==> src/rtl/lm70_pkg.sv <==
// lm70_pkg: shared states and frame constants for the LM70 sample scheduler.
package lm70_pkg;
    localparam int FRAME_BITS = 16;
    localparam int SETUP_CLKS = 2;
    localparam int HOLD_CLKS = 2;
    localparam int TEMP_W = 11;
    localparam logic [4:0] STATUS_ONES = 5'b11111;
    typedef enum logic [2:0] {IDLE, WAIT, SETUP, SHIFT, HOLD} state_t;
endpackage

==> src/rtl/lm70_spi_shifter.sv <==
// lm70_spi_shifter: drives sck for one 16-bit frame, shifts sio in MSB-first, flags done.
module lm70_spi_shifter
    import lm70_pkg::*;
(
    input  logic                  clk,
    input  logic                  rst_n,
    input  logic                  start,
    input  logic                  sio,
    output logic                  sck,
    output logic                  done,
    output logic [FRAME_BITS-1:0] data
);
    localparam int CW = $clog2(2 * FRAME_BITS);
    logic          active;
    logic [CW-1:0] cnt;
    assign done = active && cnt == CW'(2 * FRAME_BITS - 1);
    // sio is captured on the clock that raises sck, so it was set up during the low phase
    always_ff @(posedge clk or negedge rst_n) begin
        if (!rst_n) begin
            active <= 1'b0;
            cnt    <= '0;
            sck    <= 1'b0;
            data   <= '0;
        end else if (start) begin
            active <= 1'b1;
            cnt    <= CW'(1);
            sck    <= 1'b1;
            data   <= {data[FRAME_BITS-2:0], sio};
        end else if (active) begin
            active <= !done;
            cnt    <= cnt + 1'b1;
            sck    <= ~sck;
            if (!sck) data <= {data[FRAME_BITS-2:0], sio};
        end
    end
endmodule

==> src/rtl/lm70_sample_scheduler.sv <==
// lm70_sample_scheduler: periodic LM70 reader with valid/ready output; define TEMP_AVG_EN for a 4-sample moving average.
module lm70_sample_scheduler
    import lm70_pkg::*;
(
    input  logic              clk,
    input  logic              rst_n,
    input  logic              enable,
    input  logic [7:0]        period,
    input  logic [TEMP_W-1:0] thresh,
    input  logic              sio,
    output logic              cs_n,
    output logic              sck,
    output logic [TEMP_W-1:0] temp,
    output logic              temp_valid,
    input  logic              temp_ready,
    output logic              alarm,
    output logic              frame_err,
    output logic              overrun
);
    state_t                  state;
    logic [7:0]              cnt;
    logic [7:0]              wait_last;
    logic                    start;
    logic                    done;
    logic [FRAME_BITS-1:0]   data;
    logic [TEMP_W-1:0]       raw;
    logic [TEMP_W-1:0]       temp_new;
    logic                    good;
    logic                    pub;
    assign wait_last = (period == 8'd0) ? 8'd0 : period - 8'd1;
    assign start     = state == SETUP && cnt == 8'(SETUP_CLKS - 1);
    assign raw       = data[FRAME_BITS-1:5];
    assign good      = data[4:0] == STATUS_ONES;
    assign pub       = done && good;

    lm70_spi_shifter u_shifter (
        .clk   (clk),
        .rst_n (rst_n),
        .start (start),
        .sio   (sio),
        .sck   (sck),
        .done  (done),
        .data  (data)
    );

    always_ff @(posedge clk or negedge rst_n) begin
        if (!rst_n) begin
            state <= IDLE;
            cnt   <= '0;
            cs_n  <= 1'b1;
        end else begin
            case (state)
                IDLE: if (enable) begin
                    state <= WAIT;
                    cnt   <= '0;
                end
                WAIT: if (!enable) state <= IDLE;
                    else if (cnt == wait_last) begin
                        state <= SETUP;
                        cnt   <= '0;
                        cs_n  <= 1'b0;
                    end else cnt <= cnt + 8'd1;
                SETUP: if (start) begin
                    state <= SHIFT;
                    cnt   <= '0;
                end else cnt <= cnt + 8'd1;
                SHIFT: if (done) begin
                    state <= HOLD;
                    cs_n  <= 1'b1;
                end
                HOLD: if (cnt == 8'(HOLD_CLKS - 1)) begin
                    state <= enable ? WAIT : IDLE;
                    cnt   <= '0;
                end else cnt <= cnt + 8'd1;
                default: state <= IDLE;
            endcase
        end
    end

`ifdef TEMP_AVG_EN
    localparam int SW = TEMP_W + 2;
    logic [TEMP_W-1:0] win [3];
    logic              filled;
    logic signed [SW-1:0] sum;
    assign sum = SW'($signed(raw)) + SW'($signed(win[0])) + SW'($signed(win[1])) + SW'($signed(win[2]));
    // the first good sample after reset stands in for the whole window
    assign temp_new = filled ? TEMP_W'(sum >>> 2) : raw;
    always_ff @(posedge clk or negedge rst_n) begin
        if (!rst_n) begin
            win[0] <= '0;
            win[1] <= '0;
            win[2] <= '0;
            filled <= 1'b0;
        end else if (pub) begin
            win[0] <= raw;
            win[1] <= filled ? win[0] : raw;
            win[2] <= filled ? win[1] : raw;
            filled <= 1'b1;
        end
    end
`else
    assign temp_new = raw;
`endif

    always_ff @(posedge clk or negedge rst_n) begin
        if (!rst_n) begin
            temp       <= '0;
            temp_valid <= 1'b0;
            alarm      <= 1'b0;
            frame_err  <= 1'b0;
            overrun    <= 1'b0;
        end else begin
            frame_err <= done && !good;
            if (pub) begin
                temp       <= temp_new;
                temp_valid <= 1'b1;
                alarm      <= $signed(temp_new) > $signed(thresh);
                if (temp_valid && !temp_ready) overrun <= 1'b1;
            end else if (temp_ready) temp_valid <= 1'b0;
        end
    end
endmodule
==> config.mk <==
export PLATFORM = ihp-sg13g2
export DESIGN_NAME = lm70_sample_scheduler
export DESIGN_NICKNAME = d
export VERILOG_FILES = /design/src/rtl/lm70_pkg.sv /design/src/rtl/lm70_spi_shifter.sv /design/src/rtl/lm70_sample_scheduler.sv
export SDC_FILE = /design/constraint.sdc
export NUM_CORES = 1
export LEC_CHECK = 0
export BUFFER_PORTS_ARGS = -buffer_cell sg13g2_buf_2
export CORE_MARGIN = 20
export CORE_UTILIZATION = 35
export CTS_BUF_LIST = sg13g2_buf_4 sg13g2_buf_8
export DETAILED_ROUTE_END_ITERATION = 12
export MAX_ROUTING_LAYER = Metal4
export RECOVER_POWER = 100
export SYNTH_ARGS = -nofsm -noshare
export SYNTH_HDL_FRONTEND = slang
export SYNTH_SLANG_ARGS = --single-unit
==> constraint.sdc <==
create_clock -name clk -period 2.4 [get_ports clk]
set_input_delay 0.72 -clock clk [delete_from_list [all_inputs] [get_ports clk]]
set_output_delay 0.72 -clock clk [all_outputs]
set_load 0.03 [all_outputs]
==> results of run 1 <==
[synth_stat cells (7+ instances only)]
cell type / instances / share of area
a21oi_1: 11 / 0.020
a221oi_1: 10 / 0.029
a22oi_1: 7 / 0.015
and2_1: 9 / 0.016
dfrbpq_1: 50 / 0.49
inv_1: 17 / 0.018
mux2_1: 23 / 0.083
nand2_1: 14 / 0.020
nand2b_1: 22 / 0.040
nand3_1: 8 / 0.014
nand4_1: 10 / 0.022
nor2_1: 16 / 0.023
nor2b_1: 7 / 0.013
o21ai_1: 22 / 0.040
xnor2_1: 8 / 0.023
xor2_1: 9 / 0.026
[worst min path at each step]
stage	start	to	cells past startpoint
2_1_floorplan	u_shifter.data[4]	u_shifter.data[4]	2
3_3_place_gp	overrun	overrun	1
3_5_place_dp	overrun	overrun	1
4_1_cts	overrun	overrun	1
5_1_grt	overrun	overrun	1
6_report	overrun	overrun	1
[metrics by stage]
step	setup slack (ns)	power (mW)	util	std cells
3_3_place_gp	0.273	1.18	0.387	337
3_5_place_dp	0.256	1.18	0.387	337
4_1_cts	0.502	1.51	0.399	352
6_report	0.427	1.50	0.394	352
2_1_floorplan	0.565	1.15	-	289
5_1_grt	0.265	1.55	0.394	352
[sequential cells by signal, indices dropped and copies added, names as in the netlist]
| name | flops |
|---|---|
| alarm | 1 |
| cnt | 8 |
| frame_err | 1 |
| u_shifter.data | 16 |
| u_shifter.sck | 1 |
| cs_n | 1 |
| state | 3 |
| temp | 11 |
| overrun | 1 |
| u_shifter.cnt | 5 |
| u_shifter.active | 1 |
| temp_valid | 1 |
[final cells by class]
| cell class | count | area share |
|---|---|---|
| multi-input combinational | 212 | 0.426 |
| clock inverter | 6 | 0.00592 |
| clock buffer | 9 | 0.0237 |
| timing repair buffer | 58 | 0.0832 |
| inverter | 17 | 0.0168 |
| sequential | 50 | 0.444 |
[cells by family after synthesis]
logic type                synth area share
and+or+nand+nor                      0.220
buffers and inverters               0.0414
muxes                               0.0828
xor gates and xnor gates            0.0490
AOI/OAI and AO/OA                    0.121
DFF                                  0.486
[power by group through the flow]
stage	combinational, mW	sequential (mW)	clock (mW)
final	0.0563	1.11	0.329
after global routing	0.0637	1.11	0.376
after CTS	0.0572	1.11	0.343
after detailed placement	0.0568	1.13	0
after global placement	0.0554	1.13	0
after floorplan	0.0223	1.13	0
[per-layer routing]
layer   wire, µm  part of all wire
Metal4        86             0.010
Metal2      4930              0.57
Metal3      3570              0.42
Metal5         0                 0
[cells in the final DEF, fill, tap and decap left out]
cell type  instances
nor2_1            16
or2_1              5
buf_4              9
a21oi_1           12
nor2b_1            8
and4_1             2
xnor2_1            8
mux2_1            23
or3_1              2
and3_1             3
nand3b_1           3
dfrbpq_1          50
nor3_1             2
nand2b_1          22
or4_1              4
nand4_1           10
buf_2             21
xor2_1             9
a221oi_1          10
inv_1             23
nor4_1             7
nand3_1            8
buf_1             37
and2_1             9
nand2_1           14
o21ai_1           22
a22oi_1            7
a21o_1             6
==> results.sh, run 1 <==
export IMPL_vdd_drop_max_mv=2.79
export IMPL_rows=31
export IMPL_fin_setup_tns_ns=0
export IMPL_wire_per_inst_um=24.4
export IMPL_cp_end_kind="register"
export IMPL_cts_setup_buffers=0
export IMPL_drt_wl_total_um=8590
export IMPL_p_leak_nw=550
export IMPL_first_global_vias=2378
export IMPL_gr_max_usage_layer="Metal2"
export IMPL_grt_first_pass_wirelength_um=14800
export IMPL_portBuffers=40
export IMPL_path_cells="buf_1 -> nor4_1 -> nand4_1 -> and2_1 -> a22oi_1 -> and3_1 -> buf_1 -> a21o_1"
export IMPL_critPathCapture="cs_n"
export IMPL_slew_limit_headroom=0.832
export IMPL_cts_hold_buffers_added=0
export IMPL_grt_start_max_net_pins=9
export IMPL_timing_hold_ws_ns=0.283
export IMPL_slowest_delay_ns=0.38
export IMPL_fin_crit_ns=1.97
export IMPL_cpMaxStageDelayCell="nor4_1"
export IMPL_clockBufferDepth=2
export IMPL_io_pins=41
export IMPL_drv_fanout=0
export IMPL_cp_common_cell="buf_1"
export IMPL_metal2_usage=0.132
export IMPL_n_antenna_cell=0
export IMPL_die_area_um2=25600
export IMPL_drc=0
export IMPL_synth_seq_cells=50
export IMPL_finalSetupViolCount=0
export IMPL_rsz0062_at_grt="false"
export IMPL_gr_total_overflow=0
export IMPL_clk_pin_slew_ns=0.05
export IMPL_drv_cap=0
export IMPL_grt_use_total=0.0679
export IMPL_powerDensity_nw_per_um2=271
export IMPL_p_int_mw=1.28
export IMPL_skew_ns=0.00561
export IMPL_ant_nets=0
export IMPL_floorplan_initialDensity=0.360
export IMPL_status="completed"
export IMPL_combPwrFrac=0.038
export IMPL_drive_gt1_frac=0.0852
export IMPL_r2r_start="cnt[3]"
export IMPL_criticalPathCategory="in2reg"
export IMPL_start_kind="primary input"
export IMPL_n_fill_cell=893
export IMPL_clk_latency_ns=0.23
export IMPL_cp_max_fo=8
export IMPL_use_metal3=0.0709
export IMPL_syn_nets=313
export IMPL_core_area_um2=14000
export IMPL_crit_family="simple AND/OR/NAND/NOR gates"
export IMPL_clockPowerShare=0.220
export IMPL_seq_area_um2=2450
export IMPL_htree_levels=3
export IMPL_rrSetupSlack_ns=0.48
export IMPL_synth_distinct_cells=32
export IMPL_critPathBufInv=2
export IMPL_p_sw_frac=0.144
export IMPL_syn_avg_cell_area_um2=17.4
export IMPL_tightest_slew_ns=0.422
export IMPL_synth_cells=289
export IMPL_pwr_share_seq=0.742
export IMPL_gp_congestion=0.591
export IMPL_hpwl_um=6790
export IMPL_timing_rr_end="u_shifter.data[14]"
export IMPL_crit_start="period[1]"
export IMPL_multi_input_area_um2=2350
export IMPL_gr_usage_metal4=0
export IMPL_dr_pass1_iters=4
export IMPL_hold_violations=0
export IMPL_fin_nets=372
export IMPL_cp_depth=8
export IMPL_cts_root_buf="buf_4"
export IMPL_die_w_um=160
export IMPL_period_share=0.822
export IMPL_clock_sinks=50
export IMPL_crit_required_ns=2.51
export IMPL_yosysWarnings=1
export IMPL_hp_class="reg2reg"
export IMPL_ys_dominant_reg_cell="dfrbpq_1"
export IMPL_syn_area_um2=5040
export IMPL_fmax_ghz=0.507
export IMPL_via_count=2205
export IMPL_die_y_um=160
export IMPL_reg2reg_depth=7
export IMPL_cts_buffers=9
export IMPL_cts_tree="done"
export IMPL_syn2layout_area_growth_pct=9.43
export IMPL_power_switching_mw=0.215
export IMPL_viasPerCell=6.26
export IMPL_critPathArrivalTime_ns=2.08
export IMPL_cts_resized=0
export IMPL_report_final_slew_viol_count=0
export IMPL_drt_iter0_markers=80
export IMPL_placed_area_um2=5430
export IMPL_antenna_found_initial=0
export IMPL_yosysSeqAreaShare=0.486
export IMPL_taps=0
export IMPL_finalInstanceArea_um2=5520
(Power assumes the default switching activity.)
==> run 2: changes to the inputs <==
==> constraint.sdc (replaced) <==
create_clock -name clk -period 1.94 [get_ports clk]
set_input_delay 0.582 -clock clk [delete_from_list [all_inputs] [get_ports clk]]
set_output_delay 0.582 -clock clk [all_outputs]
set_load 0.03 [all_outputs]
==> results.sh, run 2 (synthesis gave the netlist of run 1 again) <==
export IMPL_status="completed"
export IMPL_final_cell_mix="dfrbpq_1, buf_1, inv_1, mux2_1"
export IMPL_drv_cap=0
export IMPL_tightest_slew_ns=0.330
export IMPL_drt_iter0_markers=86
export IMPL_top_layer="Metal4"
export IMPL_powerDensity_nw_per_um2=333
export IMPL_largest_registers="u_shifter.data x16, temp x11, cnt x8"
export IMPL_dr_pass1_iters=4
export IMPL_cts_resized=0
export IMPL_clk_pin_slew_ns=0.05
export IMPL_drt_wl_total_um=8680
export IMPL_skew_ns=0.00649
export IMPL_cts_hold_buffers_added=0
export IMPL_hpwl_um=6670
export IMPL_multi_input_area_um2=2350
export IMPL_cp_end_kind="register"
export IMPL_wl_metal2_um=5190
export IMPL_viasPerCell=6.01
export IMPL_slew_limit_headroom=0.868
export IMPL_core_area_um2=14000
export IMPL_grt_first_pass_wirelength_um=14500
export IMPL_taps=0
export IMPL_n_antenna_cell=0
export IMPL_fin_nets=379
export IMPL_rsz0062_at_grt="false"
export IMPL_cp_max_fo=8
export IMPL_finalSetupViolCount=0
export IMPL_clock_sinks=50
export IMPL_die_y_um=160
export IMPL_drive_gt1_frac=0.0891
export IMPL_cts_tree="done"
export IMPL_period_share=0.888
export IMPL_portBuffers=40
export IMPL_drv_fanout=0
export IMPL_fmax_ghz=0.580
export IMPL_syn2layout_area_growth_pct=10.6
export IMPL_gp_congestion=0.590
export IMPL_largest_reg_flops=16
export IMPL_hold_violations=0
export IMPL_placed_area_um2=5480
export IMPL_cts_setup_buffers=0
export IMPL_wire_per_inst_um=24.2
export IMPL_criticalPathCategory="in2reg"
export IMPL_clk_latency_ns=0.23
export IMPL_floorplan_initialDensity=0.360
export IMPL_grt_start_max_net_pins=9
export IMPL_gr_total_overflow=0
export IMPL_n_fill_cell=917
export IMPL_via_count=2159
export IMPL_io_pins=41
export IMPL_cts_root_buf="buf_4"
export IMPL_clockBufferDepth=2
export IMPL_first_global_vias=2377
export IMPL_antenna_found_initial=0
export IMPL_die_area_um2=25600
export IMPL_critPathArrivalTime_ns=1.81
export IMPL_hp_class="reg2reg"
export IMPL_vdd_drop_max_mv=3.24
export IMPL_seq_area_um2=2450
export IMPL_finalInstanceArea_um2=5580
export IMPL_ant_nets=0
export IMPL_cts_buffers=9
export IMPL_rows=31
export IMPL_die_w_um=160
export IMPL_timing_hold_ws_ns=0.290
export IMPL_wl_metal4_um=61
export IMPL_p_leak_nw=540
export IMPL_report_final_slew_viol_count=0
export IMPL_crit_required_ns=2.03
export IMPL_layout_commonest_cell="dfrbpq_1"
export IMPL_start_kind="primary input"
export IMPL_grt_use_total=0.0665
export IMPL_top_register="u_shifter.data"
export IMPL_drc=0
export IMPL_htree_levels=3
export IMPL_dr_wl_metal3_um=3430
export IMPL_fin_crit_ns=1.72
run 2: metrics by stage:
| step | instances | power, mW | worst slack (ns) | setup TNS [ns] | util |
|---|---|---|---|---|---|
| final | 359 | 1.86 | 0.217 | 0 | 0.398 |
| after global routing | 359 | 1.92 | 0.0741 | 0 | 0.398 |
| after CTS | 359 | 1.87 | 0.217 | 0 | 0.403 |
| after detailed placement | 344 | 1.46 | -0.0342 | -0.0342 | 0.391 |
| after global placement | 344 | 1.46 | 0.0629 | 0 | 0.391 |
| after floorplan | 289 | 1.42 | 0.243 | 0 | - |
run 2: critical path, cell delays in order:
cell	delay [ns]
buf_2	0.09
or4_1	0.31
nor4_1	0.22
a221oi_1	0.08
o21ai_1	0.19
nand4_1	0.19
a221oi_1	0.16
run 2: final timing paths:
| check | from | to | slack [ns] | cells after the start |
|---|---|---|---|---|
| max in group asynchronous | rst_n | u_shifter.data[3] | 0.76 | 3 |
| max | period[1] | state[1] | 0.22 | 7 |
| max reg2reg | cnt[3] | u_shifter.data[1] | 0.36 | 6 |
| min | overrun | overrun | 0.29 | 1 |
| min in group asynchronous | rst_n | u_shifter.data[13] | 0.66 | 1 |
| min reg2reg | overrun | overrun | 0.29 | 1 |
run 2: final cells by class:
| cell class | count | share of cell area |
|---|---|---|
| Clock buffer | 9 | 0.0234 |
| Multi-Input combinational cell | 212 | 0.422 |
| Timing Repair Buffer | 65 | 0.0931 |
| Sequential cell | 50 | 0.439 |
| Inverter | 17 | 0.0166 |
| Clock inverter | 6 | 0.00586 |
run 2: report_power, final:
part | internal (mW) | switching (mW)
Sequential | 1.37 | 0.000430
Combinational | 0.0307 | 0.0402
Clock | 0.181 | 0.231
run 2: per-layer routing:
layer	vias up	GRT usage
Metal5	-	-
Metal1	1203	-
Metal3	10	0.0674
Metal2	946	0.132
Metal4	0	0
==> run 3: changes to the inputs <==
--- a/config.mk
+++ b/config.mk
@@ -7,9 +7,10 @@
 export LEC_CHECK = 0
 export BUFFER_PORTS_ARGS = -buffer_cell sg13g2_buf_2
 export CORE_MARGIN = 20
-export CORE_UTILIZATION = 35
+export CORE_UTILIZATION = 30
 export CTS_BUF_LIST = sg13g2_buf_4 sg13g2_buf_8
 export DETAILED_ROUTE_END_ITERATION = 12
+export GPL_TIMING_DRIVEN = 0
 export MAX_ROUTING_LAYER = Metal4
 export RECOVER_POWER = 100
 export SYNTH_ARGS = -nofsm -noshare
==> results.sh, run 3 (synthesis gave the netlist of run 1 again) <==
export IMPL_die_area_um2=28800
export IMPL_largest_reg_flops=16
export IMPL_power_mw=1.86
export IMPL_fmax_ghz=0.554
export IMPL_grt_use_total=0.0629
export IMPL_io_pins=41
export IMPL_core_area_um2=16100
export IMPL_cts_buffers=9
export IMPL_layout_setup_ws_ns=0.134
export IMPL_drc=0
export IMPL_finalSetupViolCount=0
export IMPL_clock_sinks=50
export IMPL_clk_pin_slew_ns=0.05
export IMPL_hp_start="overrun"
export IMPL_final_util=0.352
export IMPL_largest_registers="u_shifter.data x16, temp x11, cnt x8"
export IMPL_hp_class="reg2reg"
export IMPL_gr_total_overflow=0
export IMPL_fin_crit_ns=1.81
export IMPL_critPathCapture="cs_n"
export IMPL_drt_wl_total_um=9170
export IMPL_cts_hold_buffers_added=0
export IMPL_rrSetupSlack_ns=0.16
export IMPL_syn2layout_area_growth_pct=12.3
export IMPL_die_y_um=170
export IMPL_rows=33
export IMPL_drv_cap=0
export IMPL_critPathArrivalTime_ns=1.93
export IMPL_tightest_slew_ns=0.356
export IMPL_layout_commonest_cell="dfrbpq_1"
export IMPL_pre_cts_slack_ns=-0.180
export IMPL_period_share=0.931
export IMPL_vdd_drop_max_mv=2.86
export IMPL_p_leak_nw=676
export IMPL_htree_levels=3
export IMPL_status="completed"
export IMPL_antenna_found_initial=0
export IMPL_report_final_slew_viol_count=0
export IMPL_cp_max_fo=8
export IMPL_slew_limit_headroom=0.858
export IMPL_via_count=2310
export IMPL_viasPerCell=6.38
export IMPL_criticalPathCategory="in2reg"
export IMPL_powerDensity_nw_per_um2=328
export IMPL_grt_start_max_net_pins=9
export IMPL_taps=0
export IMPL_hold_violations=0
export IMPL_clk_latency_ns=0.24
export IMPL_dr_pass1_iters=4
export IMPL_rsz0062_at_grt="false"
export IMPL_fin_nets=382
export IMPL_final_cell_mix="dfrbpq_1, buf_1, inv_1, mux2_1"
export IMPL_cts_tree="done"
export IMPL_clockBufferDepth=2
export IMPL_floorplan_initialDensity=0.313
export IMPL_drive_gt1_frac=0.108
export IMPL_reg2reg_depth=9
export IMPL_n_antenna_cell=0
export IMPL_drt_iter0_markers=107
export IMPL_cts_root_buf="buf_4"
export IMPL_n_fill_cell=1044
export IMPL_grt_first_pass_wirelength_um=14900
export IMPL_portBuffers=39
export IMPL_crit_required_ns=2.06
export IMPL_die_w_um=170
export IMPL_cp_end_kind="register"
export IMPL_hpwl_um=7130
export IMPL_start_kind="primary input"
export IMPL_gp_congestion=0.579
export IMPL_wire_per_inst_um=25.3
export IMPL_drv_fanout=0
export IMPL_timing_rr_end="u_shifter.data[0]"
export IMPL_ant_nets=0
export IMPL_skew_ns=0.00679
export IMPL_first_global_vias=2393
export IMPL_crit_start="period[1]"
export IMPL_r2r_start="cnt[5]"
export IMPL_top_register="u_shifter.data"
==> run 3: cell count changes in the layout (fill, tap and decap cells not counted), sizes merged <==
cell and delta:
buf +3
==> run 3: how the worst min path moves through the flow <==
stage                                   end  slack [ns]  cells past startpoint
after floorplan           u_shifter.data[4]        0.27                      2
after global placement              overrun        0.27                      1
after detailed placement            overrun        0.28                      1
after CTS                           overrun        0.29                      1
after global routing                overrun        0.32                      1
final                               overrun        0.29                      1
==> run 3: through the flow <==
| step | instances | hold WS (ns) | TNS, ns | cell area [µm²] |
|---|---|---|---|---|
| 2_1_floorplan | 289 | 0.272 | 0 | 5040 |
| 4_1_cts | 360 | 0.291 | 0 | 5680 |
| 3_5_place_dp | 344 | 0.276 | -1.55 | 5510 |
| 3_3_place_gp | 328 | 0.274 | -0.757 | 5390 |
| 6_report | 362 | 0.287 | 0 | 5660 |
| 5_1_grt | 362 | 0.317 | 0 | 5660 |
==> run 3: power breakdown <==
part	switching, mW	internal, mW	total [mW]
Combinational	0.0413	0.0307	0.0720
Sequential	0.000478	1.37	1.37
Clock	0.232	0.180	0.413
==> run 3: final cells by class <==
type	count	area, µm²	area share
Clock inverter	6	32.7	0.00577
Timing Repair Buffer	58	459	0.0811
Multi-Input combinational cell	212	2390	0.423
Buffer	10	105	0.0186
Sequential cell	50	2450	0.433
Clock buffer	9	131	0.0231
Inverter	17	92.5	0.0163
==> run 3: routing by layer <==
metal,routed length (µm),part of all wire,global-route usage
Metal5,0,0,-
Metal4,200,0.022,0
Metal3,3800,0.41,0.0675
Metal2,5180,0.56,0.120
==> run 3: worst max-delay path, stage by stage <==
cell and delay, ns:
buf_2 0.09, or4_1 0.21, buf_1 0.15, o21ai_1 0.12
nand3_1 0.10, a22oi_1 0.13, and3_1 0.14, buf_1 0.08
buf_1 0.18, a21o_1 0.15
==> run 3: repair_timing <==
item | in CTS | in global routing
pin swaps | 1 | 1
setup endpoints to repair | 8 | 6
setup buffers | 1 | 2
gates resized for setup | 0 | 1
hold endpoints to repair | 0 | 0
